==> src/rtl/ex_commit_stage_pkg.sv <==
// Shared encodings for the commit stage: instruction type codes, FSM states and
// condition-code bit positions.
package ex_commit_stage_pkg;

    localparam logic [2:0] R_TYPE = 3'd0;
    localparam logic [2:0] I_TYPE = 3'd1;
    localparam logic [2:0] B_TYPE = 3'd2;
    localparam logic [2:0] J_TYPE = 3'd3;

    localparam int CC_BR = 0;
    localparam int CC_OV = 1;
    localparam int CC_UF = 2;

    typedef enum logic [1:0] {
        ST_RUN       = 2'd0,
        ST_SQUASH    = 2'd1,
        ST_TRAP_WAIT = 2'd2
    } state_e;

    function automatic logic is_alu_type(input logic [2:0] t);
        return (t == R_TYPE) || (t == I_TYPE);
    endfunction

endpackage

==> src/rtl/ex_skid_buf.sv <==
// Two-entry valid/ready skid buffer. Entry 0 is the head and drives the outputs;
// o_full_next lets the producer register its ready one cycle ahead.
module ex_skid_buf #(
    parameter int W = 8
) (
    input  logic         clk,
    input  logic         rst_n,
    input  logic         i_valid,
    input  logic [W-1:0] i_data,
    output logic         o_full_next,
    output logic         o_valid,
    input  logic         i_ready,
    output logic [W-1:0] o_data
);

    logic [W-1:0] r_data [2];
    logic [W-1:0] w_data_next [2];
    logic [1:0]   r_count;
    logic [1:0]   w_count_mid;
    logic [1:0]   w_count_next;
    logic         w_pop;
    logic         w_push;

    assign w_pop  = (r_count != 2'd0) && i_ready;
    assign w_push = i_valid && ((r_count != 2'd2) || w_pop);

    always_comb begin
        w_data_next[0] = r_data[0];
        w_data_next[1] = r_data[1];
        w_count_mid    = r_count;
        if (w_pop) begin
            w_data_next[0] = r_data[1];
            w_count_mid    = r_count - 2'd1;
        end
        w_count_next = w_count_mid;
        if (w_push) begin
            // Popping first means the free slot is always at index w_count_mid.
            if (w_count_mid == 2'd0) begin
                w_data_next[0] = i_data;
            end else begin
                w_data_next[1] = i_data;
            end
            w_count_next = w_count_mid + 2'd1;
        end
    end

    for (genvar gi = 0; gi < 2; gi++) begin : g_slot
        always_ff @(posedge clk or negedge rst_n) begin
            if (!rst_n) begin
                r_data[gi] <= '0;
            end else begin
                r_data[gi] <= w_data_next[gi];
            end
        end
    end

    always_ff @(posedge clk or negedge rst_n) begin
        if (!rst_n) begin
            r_count <= 2'd0;
        end else begin
            r_count <= w_count_next;
        end
    end

    assign o_full_next = (w_count_next == 2'd2);
    assign o_valid     = (r_count != 2'd0);
    assign o_data      = r_data[0];

endmodule

==> src/rtl/ex_commit_stage.sv <==
// Commit stage after the ALU: resolves branch/jump redirects, tracks sticky
// overflow/underflow with an optional overflow trap, and forwards results via a skid buffer.
module ex_commit_stage
    import ex_commit_stage_pkg::*;
#(
    parameter int DATA_W = 32,
    parameter int REG_AW = 5
) (
    input  logic              clk,
    input  logic              rst_n,
    input  logic              in_valid,
    output logic              in_ready,
    input  logic [6:0]        in_opcode,
    input  logic [DATA_W-1:0] in_alu_out,
    input  logic [3:0]        in_alu_cc,
    input  logic [DATA_W-1:0] in_br_target,
    input  logic [DATA_W-1:0] in_pc,
    input  logic [REG_AW-1:0] in_rd,
    input  logic              in_wb_en,
    output logic              out_valid,
    input  logic              out_ready,
    output logic [DATA_W-1:0] out_result,
    output logic [REG_AW-1:0] out_rd,
    output logic              out_wb_en,
    output logic              redirect_valid,
    output logic [DATA_W-1:0] redirect_pc,
    output logic              trap_valid,
    output logic [DATA_W-1:0] trap_pc,
    input  logic              trap_ack,
    input  logic              trap_en,
    output logic [3:0]        status,
    input  logic              status_clr
);

    localparam int PAY_W = DATA_W + REG_AW + 1;

    state_e            r_state;
    state_e            w_state_next;
    logic              r_in_ready;
    logic              r_redirect_valid;
    logic [DATA_W-1:0] r_redirect_pc;
    logic              r_trap_valid;
    logic [DATA_W-1:0] r_trap_pc;
    logic [1:0]        r_sticky;
    logic [1:0]        w_sticky_next;

    logic [2:0]        w_type;
    logic              w_accept;
    logic              w_push;
    logic              w_redirect;
    logic              w_trap;
    logic [DATA_W-1:0] w_redirect_pc;
    logic [DATA_W-1:0] w_result;
    logic              w_wb_en;
    logic              w_full_next;
    logic [PAY_W-1:0]  w_push_data;
    logic [PAY_W-1:0]  w_out_data;
    logic              w_unused_bits;

    assign w_type        = in_opcode[2:0];
    assign w_accept      = in_valid && r_in_ready;
    assign w_unused_bits = &{1'b0, in_opcode[6:3], in_alu_cc[3]};

    always_comb begin
        w_state_next  = r_state;
        w_push        = 1'b0;
        w_redirect    = 1'b0;
        w_trap        = 1'b0;
        w_redirect_pc = in_alu_out;
        w_result      = in_alu_out;
        w_wb_en       = in_wb_en;
        // Clear first, then OR in new flags, so a same-cycle set survives the clear.
        w_sticky_next = status_clr ? 2'b00 : r_sticky;
        case (r_state)
            ST_RUN: begin
                if (w_accept) begin
                    if (w_type == B_TYPE) begin
                        if (in_alu_cc[CC_BR]) begin
                            w_redirect    = 1'b1;
                            w_redirect_pc = in_br_target;
                            w_state_next  = ST_SQUASH;
                        end
                    end else begin
                        w_push = 1'b1;
                        if (w_type == J_TYPE) begin
                            w_result = in_pc + DATA_W'(4);
                            if (in_alu_cc[CC_BR]) begin
                                w_redirect   = 1'b1;
                                w_state_next = ST_SQUASH;
                            end
                        end else if (is_alu_type(w_type)) begin
                            w_sticky_next[0] = w_sticky_next[0] | in_alu_cc[CC_OV];
                            w_sticky_next[1] = w_sticky_next[1] | in_alu_cc[CC_UF];
                            if (in_alu_cc[CC_OV] && trap_en) begin
                                w_trap       = 1'b1;
                                w_wb_en      = 1'b0;
                                w_state_next = ST_TRAP_WAIT;
                            end
                        end
                    end
                end
            end
            ST_SQUASH: begin
                w_state_next = ST_RUN;
            end
            ST_TRAP_WAIT: begin
                if (trap_ack) begin
                    w_state_next = ST_RUN;
                end
            end
            default: begin
                w_state_next = ST_RUN;
            end
        endcase
    end

    always_ff @(posedge clk or negedge rst_n) begin
        if (!rst_n) begin
            r_state          <= ST_RUN;
            r_in_ready       <= 1'b1;
            r_redirect_valid <= 1'b0;
            r_redirect_pc    <= '0;
            r_trap_valid     <= 1'b0;
            r_trap_pc        <= '0;
            r_sticky         <= 2'b00;
        end else begin
            r_state          <= w_state_next;
            // The squash cycle swallows its beat, so it may accept even with a full buffer.
            r_in_ready       <= (w_state_next == ST_SQUASH) ||
                                ((w_state_next == ST_RUN) && !w_full_next);
            r_redirect_valid <= w_redirect;
            if (w_redirect) begin
                r_redirect_pc <= w_redirect_pc;
            end
            r_trap_valid     <= (w_state_next == ST_TRAP_WAIT);
            if (w_trap) begin
                r_trap_pc <= in_pc;
            end
            r_sticky         <= w_sticky_next;
        end
    end

    assign w_push_data = {w_wb_en, in_rd, w_result};

    ex_skid_buf #(
        .W(PAY_W)
    ) u_skid (
        .clk         (clk),
        .rst_n       (rst_n),
        .i_valid     (w_push),
        .i_data      (w_push_data),
        .o_full_next (w_full_next),
        .o_valid     (out_valid),
        .i_ready     (out_ready),
        .o_data      (w_out_data)
    );

    assign out_result     = w_out_data[DATA_W-1:0];
    assign out_rd         = w_out_data[DATA_W +: REG_AW];
    assign out_wb_en      = w_out_data[PAY_W-1];
    assign in_ready       = r_in_ready;
    assign redirect_valid = r_redirect_valid;
    assign redirect_pc    = r_redirect_pc;
    assign trap_valid     = r_trap_valid;
    assign trap_pc        = r_trap_pc;
    assign status         = {1'b0, r_sticky[1], r_sticky[0], 1'b0};

endmodule
==> config.mk <==
export PLATFORM = asap7
export DESIGN_NAME = ex_commit_stage
export DESIGN_NICKNAME = d
export VERILOG_FILES = /design/src/rtl/ex_commit_stage_pkg.sv /design/src/rtl/ex_skid_buf.sv /design/src/rtl/ex_commit_stage.sv
export SDC_FILE = /design/constraint.sdc
export NUM_CORES = 1
export LEC_CHECK = 0
export BUFFER_PORTS_ARGS = -buffer_cell BUFx2_ASAP7_75t_R
export CAP_MARGIN = 20
export CORE_MARGIN = 1
export CORE_UTILIZATION = 50
export CORNER = WC
export CTS_CLUSTER_DIAMETER = 8
export DETAILED_ROUTE_END_ITERATION = 10
export PLACE_DENSITY = 0.87
export SLEW_MARGIN = 20
export SYNTH_ARGS = -nofsm -noshare
export SYNTH_HDL_FRONTEND = slang
export SYNTH_HIERARCHICAL = 1
export SYNTH_MINIMUM_KEEP_SIZE = 0
export SYNTH_SLANG_ARGS = --single-unit
==> constraint.sdc <==
# times in ps, capacitances in fF
create_clock -name clk -period 480 [get_ports clk]
set_clock_uncertainty 20 [all_clocks]
set_input_delay 96 -clock clk [delete_from_list [all_inputs] [get_ports clk]]
set_output_delay 96 -clock clk [all_outputs]
set_load 1 [all_outputs]
# Word-level counts from Yosys, hierarchy flattened
# Cells that the tools add are included.
dict set report op_classes {
  n_addsub 3
  eq_ne 8
  muxes 48
  n_bitwise 3
  reduce_logical 15
}
# operator n
set ops {}
lappend ops {{32-bit 2-to-1 mux} 8}
lappend ops {{38-bit 2-to-1 mux} 3}
lappend ops {{76-bit 2-to-1 mux} 1}
lappend ops {{32-bit by 3-bit adder with 32-bit output, second input constant} 1}
lappend ops {{2-bit 2-to-1 mux} 15}
lappend ops {{1-bit 2-to-1 mux} 20}
lappend ops {{2-bit equality test, second input constant} 3}
lappend ops {{3-bit by 2-bit equality test with 1-bit output, second input constant} 2}
lappend ops {{2-bit zero test} 3}
lappend ops {{1-bit logical AND} 5}
lappend ops {{2-bit case mux with 2 select lines} 1}
lappend ops {{3-bit by 1-bit equality test with 1-bit output, second input constant} 1}
lappend ops {{3-bit zero test} 1}
lappend ops {{1-bit logical OR} 3}
lappend ops {{2-bit by 1-bit adder with 2-bit output, second input constant} 1}
lappend ops {{2-bit by 1-bit equality test with 1-bit output, second input constant} 1}
lappend ops {{2-bit inequality test, second input constant} 1}
lappend ops {{1-bit OR} 2}
lappend ops {{2-bit AND reduction} 1}
lappend ops {{2-bit nonzero test} 1}
lappend ops {{2-bit by 1-bit subtractor with 2-bit output, second input constant} 1}
lappend ops {{1-bit zero test} 1}
lappend ops {{1-bit inverter} 1}
dict set report totals {
  register_bits 149
  input_bits 120
  output_inout_bits 110
  word_cells 87
}

# Depth between registers and ports, before layout
# Gate-level depths: netlist of the first run.
dict set report depth {
  ltp_word 10
  ltp_mapped 9
  mapped_depth_nobuf 8
}

# Cells and area by module
# Netlist of the first run, hierarchy kept.
# mod n_inst cells_per_inst area_per_inst_um2 seq_area_each_um2
set modules_own_cells {}
lappend modules_own_cells {ex_commit_stage 1 519 66.354 26.157}
lappend modules_own_cells {ex_skid_buf 1 396 59.414 29.568}

# Worst setup path after synthesis of the first run
# No wires, ideal clock.
dict set report synth_timing {
  kind {input port to flip-flop}
  startpoint {in in_opcode[0]}
  endpoint {reg r_in_ready, in the netlist in_ready}
  setup_ps 37.8
  t_arrival_ps 447.4
  t_required_ps 422.2
  setup_slack_ps -25.3
  path_stages 9
  path_buffers 3
  path_cell_list {BUFx2 -> BUFx2 -> OA21x2 -> INVx1 -> OR4x1 -> OA211x2 -> BUFx2 -> AND2x2 -> AOI21x1}
}
dict set report synth_between {
  elab_chain_len 10
  word_cells_on_any_way 21
  classes_between {eq/ne: 5; mux: 9; reduce/logical: 7}
}
# item line
set synth_lines {}
lappend synth_lines {{start: declaration} ex_commit_stage.sv:13} ;# input logic [6:0] in_opcode,
lappend synth_lines {{3-bit by 2-bit equality test with 1-bit output} ex_commit_stage.sv:77} ;# if (w_type == B_TYPE) begin
lappend synth_lines {{1-bit 2-to-1 mux} ex_commit_stage.sv:77}
lappend synth_lines {{1-bit 2-to-1 mux} ex_commit_stage.sv:76} ;# if (w_accept) begin
lappend synth_lines {{1-bit 2-to-1 mux} ex_commit_stage.sv:74} ;# case (r_state)
lappend synth_lines {{via w_push} ex_commit_stage.sv:49} ;# logic w_push;
lappend synth_lines {{1-bit logical AND} ex_skid_buf.sv:25} ;# assign w_push = i_valid && ((r_count != 2'd2) || w_pop);
lappend synth_lines {{2-bit 2-to-1 mux} ex_skid_buf.sv:36} ;# if (w_push) begin
lappend synth_lines {{via u_skid.w_count_next[1]} ex_skid_buf.sv:20} ;# logic [1:0] w_count_next;
lappend synth_lines {{2-bit equality test} ex_skid_buf.sv:65} ;# assign o_full_next = (w_count_next == 2'd2);
lappend synth_lines {{via w_full_next} ex_commit_stage.sv:55} ;# logic w_full_next;
lappend synth_lines {{1-bit zero test} ex_commit_stage.sv:130} ;# ((w_state_next == ST_RUN) && !w_full_next);
lappend synth_lines {{1-bit logical AND} ex_commit_stage.sv:130}
lappend synth_lines {{1-bit logical OR} ex_commit_stage.sv:129} ;# r_in_ready <= (w_state_next == ST_SQUASH) ||
lappend synth_lines {{end signal: assignment} ex_commit_stage.sv:129}
lappend synth_lines {{end: declaration} ex_commit_stage.sv:39} ;# logic r_in_ready;
# The timed path passes the listed nets, and every way through them passes these cells.
# A chain may end at the register's enable or synchronous reset.

# Final worst setup path of the first run
dict set report layout_timing {
  startpoint {reg r_state[1]}
  endpoint {reg u_skid.r_data, in the netlist u_skid/o_data[20]}
}
dict set report layout_between {
  elab_chain_len 4
  word_cells_on_any_way 6
  classes_between {mux: 4; reduce/logical: 2}
}
# item line
set layout_lines {}
lappend layout_lines {{start: declaration} ex_commit_stage.sv:37} ;# state_e r_state;
lappend layout_lines {{start signal: assignment} ex_commit_stage.sv:127} ;# r_state <= w_state_next;
lappend layout_lines {{2-bit zero test} ex_commit_stage.sv:74}
lappend layout_lines {{1-bit 2-to-1 mux} ex_commit_stage.sv:74}
lappend layout_lines {{via w_push} ex_commit_stage.sv:49}
lappend layout_lines {{1-bit logical AND} ex_skid_buf.sv:25}
lappend layout_lines {{76-bit 2-to-1 mux} ex_skid_buf.sv:36}
lappend layout_lines {{end signal: indexed assignment} ex_skid_buf.sv:52} ;# r_data[gi] <= w_data_next[gi];
lappend layout_lines {{end: declaration} ex_skid_buf.sv:16} ;# logic [W-1:0] r_data [2];
# The timed path passes the listed nets, and every way through them passes these cells.

==> flow_summary.toml, run 1 <==
[worst_setup_path]
crit_fanout = 18
end_kind = "flip-flop"
worstRegToRegCells = 7
worstSetupPathType = "flip-flop to flip-flop"
reg2reg_from = "r_state[1]$_DFF_PN0_"
r2r_end = "u_skid/o_data[20]$_DFF_PN0_"
worstPathArrival_ps = 528
cp_data_required_time_ps = 550
crit_path_end = "u_skid/o_data[20]$_DFF_PN0_"
worstPathCellList = "AND2x2, AND3x1, OA21x2, OA211x2, BUFx6f, AOI21x1, AO22x1"
crit_start = "r_state[1]$_DFF_PN0_"
cp_slowest_cell = "DFFASRHQNx1"
ff2ff_setup_slack_ps = 22
path_depth = 7
critPathLaunchType = "flip-flop"
slowest_delay_ps = 93
cp.buffers_inverters = 1
cp_top_family = "compound AO/OA/AOI/OAI gates"

[place]
place_congestion = 0.568
dpl.hpwl_mm = 2.27
dp_slack_ps = -34.9
placed_area_um2 = 147
io_buffers = 222

[cts]
cts_tree = "done"
cts_root_buf = "BUFx4"
clk_pin_slew_ps = 26
cts_made_buffers = 17
clkLatencyLatePin_ps = 124
htreeDepth = 4
cts.sinks = 147
clockBufferDepth = 2

[routing]
vias = 9774
drtPass1Iterations = 4
vias_per_cell = 6.92
finalWirelength_mm = 3.02
remaining_drc_errors = 0
wire_per_inst_um = 2.14
ant_nets = 0
drt-initial-drc-count = 204

[die]
fp-row-count = 58
core-area_um2 = 248
pin_count = 230
die_area_um2 = 319
start_util = 0.508
die_h_um = 17.9
die_w_um = 17.9

[flow_run]
maxCapViolations = 0

[synth]
syn-cell-area_um2 = 126
synthFlopType = "DFFASRHQNx1"
yosys.area.top_type = "DFFASRHQNx1"
synth_cell_types = 35
syn_area_per_cell_um2 = 0.137
synth_cells = 915
yosysWarnings = 33
post-synth-top-area-fraction = 0.443
yosysSeqAreaShare = 0.443
synth.ff_latch_count = 147
yosys-top-cells-area = "DFFASRHQNx1 44%, AO21x1 8.4%, AOI21x1 6.8%, INVx1 5.0%, BUFx2 4.4%"
async_flop_share = 1.00

[power]
leakage_nw = 1450
p_total_mw = 1.46
p_per_area_nw_per_um2 = 9390
vdd_drop_max_mv = 4.80

[final_layout]
area_growth_pct = 23.4
drive_above_1_share = 0.390
final_cell_mix = "285 x BUFx2, 147 x DFFASRHQNx1, 147 x TIEHIx1"
n_fill_cell = 1227
diodes = 0
layout_commonest_cell = "BUFx2"
design_area_um2 = 155
num-nets-final = 1403

[sta]
fin_setup_tns_ps = 0
worstMarginPinSlew_ps = 198
setup_viol = 0
timing.fmax_mhz = 2180
slew_headroom = 0.382
period_needed_ps = 458
fin_crit_sh = 0.954
fin_ws_ps = 22.3
finalHoldViolations = 0
rsz0062_at_grt = "no"
maxSlewViolCount = 0

[run_status]
status = "finished clean"

[min_path]
hold_class = "primary input to flip-flop"

[global_routing]
grt_max_degree = 52
grt_pass1_vias = 8982
grtUsageTotal = 0.114
grt_overflow = 0
grt_pass1_wl_mm = 4.68
-- tightest hold or removal path, delay by kind of cell --
kind	cells	cell delay, ps
AOI/OAI and AO/OA	2	47
buffers and inverters	2	32
-- metrics by stage --
step / instances / utilization / hold WS (ps)
after floorplan: 1061 / - / 33.2
after global placement: 1349 / 0.595 / 62.9
after detailed placement: 1349 / 0.595 / 63.8
after CTS: 1410 / 0.626 / 3.57
after global routing: 1412 / 0.627 / 0.741
final: 1412 / 0.627 / 5.00
-- flip-flops by register name, indices dropped and copies added, names as in the netlist --
signal / cells
in_ready: 1
r_state: 2
u_skid/o_data: 38
r_sticky: 2
u_skid/r_data: 38
redirect_pc: 32
trap_pc: 32
u_skid/r_count: 2
-- per-layer routing --
metal	wire length, µm	track usage	share of wire
M4	469	0.0453	0.16
M7	0	0	0
M2	1010	0.268	0.33
M3	1420	0.217	0.47
M6	0	0	0
M5	125	0.0335	0.041
-- kinds of logic after synthesis --
kind of cell           after synthesis  share of synthesized area
AO/OA/AOI/OAI                      325                      0.274
buffers and inverters              252                      0.127
AND/OR/NAND/NOR                    159                      0.117
flip-flops                         147                      0.443
XOR/XNOR                            29                     0.0383
other                                3                    0.00104
-- timing repair --
action / 4_1_cts / 5_1_grt
gates cloned: 0 / 1
setup endpoints to repair: 1 / 1
hold buffers: 28 / 0
setup buffers: 1 / 1
gates resized for setup: 5 / 0
endpoints found under the hold margin: 92 / 0
pin swaps: 0 / 1
-- cell type report --
class | instances | area (µm²) | area share
flip-flops and latches | 147 | 55.7 | 0.359
multi-input cells | 513 | 54.0 | 0.348
well taps | 116 | 3.38 | 0.0218
inverters | 147 | 6.46 | 0.0416
tie cells | 149 | 6.52 | 0.0420
repair buffers | 308 | 23.8 | 0.153
clock buffers | 23 | 4.17 | 0.0269
clock inverters | 9 | 1.24 | 0.00798
-- report_power, final --
group | internal [mW] | switching, mW
combinational | 0.337 | 0.298
sequential | 0.485 | 0.0745
clock | 0.147 | 0.116
-- synthesized netlist by cell type (6+ instances only) --
cell	number
AND4x1	10
AO21x1	121
AO22x2	18
AND3x1	22
NAND2x1	42
AND2x2	30
XOR2x2	12
BUFx3	11
XNOR2x2	6
DFFASRHQNx1	147
AO22x1	20
NOR2x1	40
OA211x2	35
AO21x2	20
XOR2x1	11
INVx1	145
AOI21x1	73
BUFx6f	10
OA21x2	33
BUFx2	76
-- worst min path at each step --
stage | from | to | depth (start not counted)
CTS | in_br_target[31] | redirect_pc[31]$_DFFE_PN0P_ | 4
finish | in_br_target[31] | redirect_pc[31]$_DFFE_PN0P_ | 4
detailed placement | redirect_pc[27]$_DFFE_PN0P_ | redirect_pc[27]$_DFFE_PN0P_ | 1
global placement | redirect_pc[27]$_DFFE_PN0P_ | redirect_pc[27]$_DFFE_PN0P_ | 1
global route | in_br_target[8] | redirect_pc[8]$_DFFE_PN0P_ | 4
floorplan | rst_n | in_ready$_DFF_PN1_ | 0
Note: power is estimated with default switching activity, not from simulation.
==> run 2, diff against run 1 <==
- ABC_AREA: default -> 1
- CORE_ASPECT_RATIO: default -> 0.6
- PLACE_DENSITY: 0.87 -> 0.86
==> run 2 against run 1 <==
  * Final cell count grew 12%
  * Hold slack gained 12 ps
  * Flip-flop and latch count is the same
  * Critical path type unchanged
  * Sequential power shrank 6.3%
  * Via count grew 10%
  * Power grew 8.4%
  * Largest power group unchanged
  * Critical endpoint is now u_skid/o_data[8]$_DFF_PN0_
==> flow_summary.toml, run 2 <==
[run_status]
status = "finished clean"

[final_layout]
layout_commonest_cell = "BUFx2"
design_area_um2 = 171
final_cells = 1584
num-nets-final = 1598
finalCoreUtilization = 0.625
final_cell_mix = "276 x BUFx2, 224 x INVx1, 147 x DFFASRHQNx1, 147 x TIEHIx1, 132 x NAND2x1"
diodes = 0
drive_above_1_share = 0.307
register_area_um2 = 55.7
area_growth_pct = 22.1
n_fill_cell = 1397
multiInputGateArea_um2 = 64.9

[routing]
vias_per_cell = 6.82
dr_wl_m3_mm = 1.63
drtPass1Iterations = 4
wl_m2_mm = 1.26
remaining_drc_errors = 0
wire_per_inst_um = 2.28
ant_nets = 0
vias = 10800
finalWirelength_mm = 3.61
drt-initial-drc-count = 240
route.m4.wl_um = 525

[synth]
synthFlopType = "DFFASRHQNx1"
yosysSeqAreaShare = 0.397
yosys-top-cells-area = "DFFASRHQNx1 40%, NAND2x1 8.2%, AOI22x1 7.9%, INVx1 7.0%, NOR2x1 6.5%"
synth_cell_types = 32
async_flop_share = 1.00
synthTopCellsByCount = "225 x INVx1, 147 x DFFASRHQNx1, 132 x NAND2x1"
syn-cell-area_um2 = 140
synth.ff_latch_count = 147
yosysMostFrequentCell = "INVx1"
syn_area_per_cell_um2 = 0.128
yosysWarnings = 33
yosys.area.top_type = "DFFASRHQNx1"
post-synth-top-area-fraction = 0.397
synth_cells = 1099

[cts]
cts_tree = "done"
cts_root_buf = "BUFx8"
htreeDepth = 4
clk_pin_slew_ps = 19
cts.sinks = 147
clkLatencyLatePin_ps = 115
cts_made_buffers = 17
clockBufferDepth = 2

[sta]
maxSlewViolCount = 0
slew_headroom = 0.238
rsz0062_at_grt = "no"
timing.fmax_mhz = 2140
fin_ws_ps = 12.7
whs_ps = 16.8
finalHoldViolations = 0
worstMarginPinSlew_ps = 244
fin_crit_sh = 0.974
period_needed_ps = 467
setup_viol = 0

[worst_setup_path]
critPathLaunchType = "flip-flop"
worstSetupPathType = "flip-flop to flip-flop"
ff2ff_setup_slack_ps = 13
crit_fanout = 13
cp_data_required_time_ps = 536
worstPathArrival_ps = 524
end_kind = "flip-flop"

[die]
fp-row-count = 47
core-area_um2 = 274
start_util = 0.512
die_area_um2 = 354
die_h_um = 15.0
die_w_um = 23.6
pin_count = 230

[place]
dpl.hpwl_mm = 2.87
place_congestion = 0.597
placed_area_um2 = 164
dp_slack_ps = -6.77
io_buffers = 222
post-place-cells = 1539

[power]
vdd_drop_max_mv = 5.44
leakage_nw = 1660
p_per_area_nw_per_um2 = 9230

[flow_run]
maxCapViolations = 0

[global_routing]
grtUsageTotal = 0.124
grt_pass1_vias = 10000
grt_overflow = 0
grt_max_degree = 71
grt_pass1_wl_mm = 5.43

[min_path]
hold_class = "primary input to async pin"
## run 2: cell types whose count changed in the layout (fill, tap and decap cells not counted), sizes merged, moves of 37 or more
cell,delta
NAND2,+99
INV,+87
AOI22,+76
NOR2,+71
AOI21,-56
OAI21,+51
AO22,-37
## run 2: power by group
part / switching (mW) / internal, mW / total (mW) / leakage [nW]
clock: 0.132 / 0.214 / 0.347 / 143
combinational: 0.396 / 0.313 / 0.710 / 1170
sequential: 0.0552 / 0.469 / 0.524 / 340
## run 2: final cells by class
cell class,instances,share of cell area
Tie cell,149,0.0380
Clock buffer,21,0.0346
Sequential cell,147,0.325
Timing Repair Buffer,312,0.143
Inverter,231,0.0599
Clock inverter,10,0.00536
Tap cell,94,0.0160
Multi-Input combinational cell,620,0.378
## run 2: logic make-up (layout without fill, tap and decap cells)
group                     count (synthesis)  count (layout)  share of synthesized area
and+or+nand+nor                         341             341                      0.230
buffers and inverters                   329             574                      0.140
AOI/OAI and AO/OA                       264             264                      0.214
DFF                                     147             147                      0.397
xor gates and xnor gates                 15              15                     0.0171
other                                     3             149                   0.000935
## run 2: through the flow
| stage | total power [mW] | setup TNS, ps |
|---|---|---|
| 6_report | 1.58 | 0 |
| 5_1_grt | 1.64 | 0 |
| 4_1_cts | 1.59 | 0 |
| 3_5_place_dp | 1.24 | -34.7 |
| 3_3_place_gp | 1.22 | -0.317 |
| 2_1_floorplan | 1.09 | -820 |
## run 2: routing by layer
metal  track usage  vias up  share of wire
M4          0.0464      162           0.15
M3           0.226      879           0.45
M1               -     3971              -
M5          0.0457        2          0.055
M7               0        -              0
M2           0.294     5782           0.35
M6               0        0        0.00028
## run 2: what timing repair did
item,in CTS,in global routing
hold buffers,10,1
setup buffers,0,4
gates resized for setup,0,2
setup endpoints to repair,0,15
hold endpoints to repair,76,4
## run 2: final timing paths
path	cells past startpoint	to	start
setup / recovery	10	u_skid/o_data[8]$_DFF_PN0_	in_ready$_DFF_PN1_
max in group asynchronous	4	u_skid/r_data[27]$_DFFE_PN0P_	rst_n
hold / removal	3	u_skid/o_data[36]$_DFF_PN0_	rst_n
hold reg to reg	3	u_skid/o_data[34]$_DFF_PN0_	u_skid/r_data[34]$_DFFE_PN0P_
setup reg to reg	10	u_skid/o_data[8]$_DFF_PN0_	in_ready$_DFF_PN1_
min in group clk	3	redirect_pc[15]$_DFFE_PN0P_	in_br_target[15]
## run 2: critical path: stages, from the launching register on
cell and delay [ps]:
DFFASRHQNx1 97, INVx3 19, AND4x2 63, BUFx2 38
NAND3x1 27, INVx1 24, BUFx6f 37, NAND2x1 19
OAI22x1 26, INVx1 29, AOI22x1 26
==> run 3, diff against run 2 <==
- PLACE_DENSITY: 0.86 -> 0.83
- clock period: 480 -> 558 ps (I/O delays scaled with it)
==> run 3 against run 2 <==
  * Critical path depth fell by 4
  * First-iteration DRC count up 2.9%
  * Clock power fell by 10%
  * Hold slack worse by 10 ps
  * Non-clock buffer count decreased by 54
  * Setup slack improved by 40 ps
  * Cell area decreased by 2.0%
  * Core utilization decreased by 1.3 points
  * Routed wire length decreased by 1.7%
  * Critical path type unchanged
  * Critical endpoint is now trap_pc[27]$_DFFE_PN0P_
  * Largest power group unchanged
  * Highest routed layer unchanged
==> flow_summary.toml, run 3 (same netlist as run 2, synthesis figures left out) <==
[power]
switching_share = 0.367
p_int_mw = 0.864
p_clk_frac = 0.228
p_per_area_nw_per_um2 = 8140
p_sw_mw = 0.501
vdd_drop_max_mv = 5.45
leakage_nw = 1570
p_total_mw = 1.37
p_seq_frac = 0.331
p_comb_frac = 0.442

[cts]
cts_root_buf = "BUFx8"
clockBufferDepth = 2
htreeDepth = 4
cts_repair_resize_count = 0
cts_tree = "done"
ctsHoldBuffers = 0
clk_pin_slew_ps = 19
clkLatencyLatePin_ps = 116
cts.sinks = 147
cts_setup_buffers = 0
cts_made_buffers = 17

[sta]
maxSlewViolCount = 0
timing.fmax_mhz = 1980
worstMarginPinSlew_ps = 194
setup_viol = 0
finalHoldViolations = 0
fin_setup_tns_ps = 0
fin_ws_ps = 52.6
period_needed_ps = 505
rsz0062_at_grt = "no"
whs_ps = 6.72
slew_headroom = 0.394
fin_crit_sh = 0.906

[place]
io_buffers = 222
place_congestion = 0.631
dpl.hpwl_mm = 2.74
placed_area_um2 = 159
post-place-cells = 1495
dp_slack_ps = 30.6

[die]
pin_count = 230
die_h_um = 15.0
core-area_um2 = 274
die_w_um = 23.6
die_area_um2 = 354
start_util = 0.512
fp-row-count = 47

[final_layout]
area_growth_pct = 19.6
final_cells = 1531
layout_commonest_cell = "BUFx2"
num-nets-final = 1544
finalCoreUtilization = 0.613
drive_above_1_share = 0.280
n_fill_cell = 1357
design_area_um2 = 168
diodes = 0
final_cell_mix = "236 x BUFx2, 225 x INVx1, 147 x DFFASRHQNx1, 147 x TIEHIx1, 132 x NAND2x1"

[worst_setup_path]
worstSetupPathType = "flip-flop to flip-flop"
end_kind = "flip-flop"
worstPathArrival_ps = 565
cp_slowest_cell = "BUFx3"
ff2ff_setup_slack_ps = 53
critPathLaunchType = "flip-flop"
worstRegToRegCells = 6
crit_fanout = 28
worstPathCellList = "INVx3, AND4x2, AND2x4, BUFx3, AND3x1, AO21x1"
cp_data_required_time_ps = 617
slowest_delay_ps = 98

[flow_run]
maxCapViolations = 0

[global_routing]
grt_pass1_wl_mm = 5.31
grt_overflow = 0
grt_pass1_vias = 9678
grtUsageTotal = 0.121
grt_max_degree = 76

[routing]
ant_nets = 0
route.m4.wl_um = 532
dr_wl_m3_mm = 1.57
finalWirelength_mm = 3.55
wire_per_inst_um = 2.32
top_layer_used = "M6"
drt-initial-drc-count = 247
remaining_drc_errors = 0
wl_m2_mm = 1.26
drtPass1Iterations = 4
vias_per_cell = 7.01
vias = 10700

[run_status]
status = "finished clean"

[min_path]
hold_class = "primary input to async pin"
-- run 3: critical path, delay by kind of cell (launching register included) --
| kind | cells | cell delay (ps) |
|---|---|---|
| buffers and inverters | 2 | 115 |
| AO/OA/AOI/OAI | 1 | 26 |
| AND/OR/NAND/NOR | 3 | 188 |
| flip-flops | 1 | 98 |
-- run 3: cell type report --
| cell class | count | area (µm²) | share of cell area |
|---|---|---|---|
| Clock inverter | 8 | 0.962 | 0.00573 |
| Tie cell | 149 | 6.52 | 0.0388 |
| Clock buffer | 24 | 6.44 | 0.0384 |
| Tap cell | 94 | 2.74 | 0.0163 |
| Timing Repair Buffer | 258 | 20.4 | 0.122 |
| Multi-Input combinational cell | 620 | 64.9 | 0.386 |
| Inverter | 231 | 10.2 | 0.0610 |
| Sequential cell | 147 | 55.7 | 0.332 |
-- run 3: worst paths after layout --
| kind | startpoint | end |
|---|---|---|
| max | in_ready$_DFF_PN1_ | trap_pc[27]$_DFFE_PN0P_ |
| min | rst_n | redirect_pc[24]$_DFFE_PN0P_ |
| max reg2reg | in_ready$_DFF_PN1_ | trap_pc[27]$_DFFE_PN0P_ |
| min reg2reg | r_state[0]$_DFF_PN0_ | in_ready$_DFF_PN1_ |
| max in group asynchronous | rst_n | u_skid/r_count[0]$_DFF_PN0_ |
| min in group clk | in_alu_cc[2] | r_sticky[1]$_DFF_PN0_ |
-- run 3: power by group through the flow --
stage                     Clock (mW)  Sequential [mW]  Combinational (mW)
after detailed placement           0            0.456               0.597
after floorplan                    0            0.448               0.480
after global placement             0            0.453               0.589
after global routing           0.323            0.458               0.636
after CTS                      0.313            0.452               0.600
final                          0.311            0.452               0.604
-- run 3: metal layers --
metal | track usage | up-vias
M1 | - | 3864
M2 | 0.293 | 5800
M3 | 0.214 | 900
M4 | 0.0481 | 171
M5 | 0.0449 | 2
M6 | 0 | 0
M7 | 0 | -
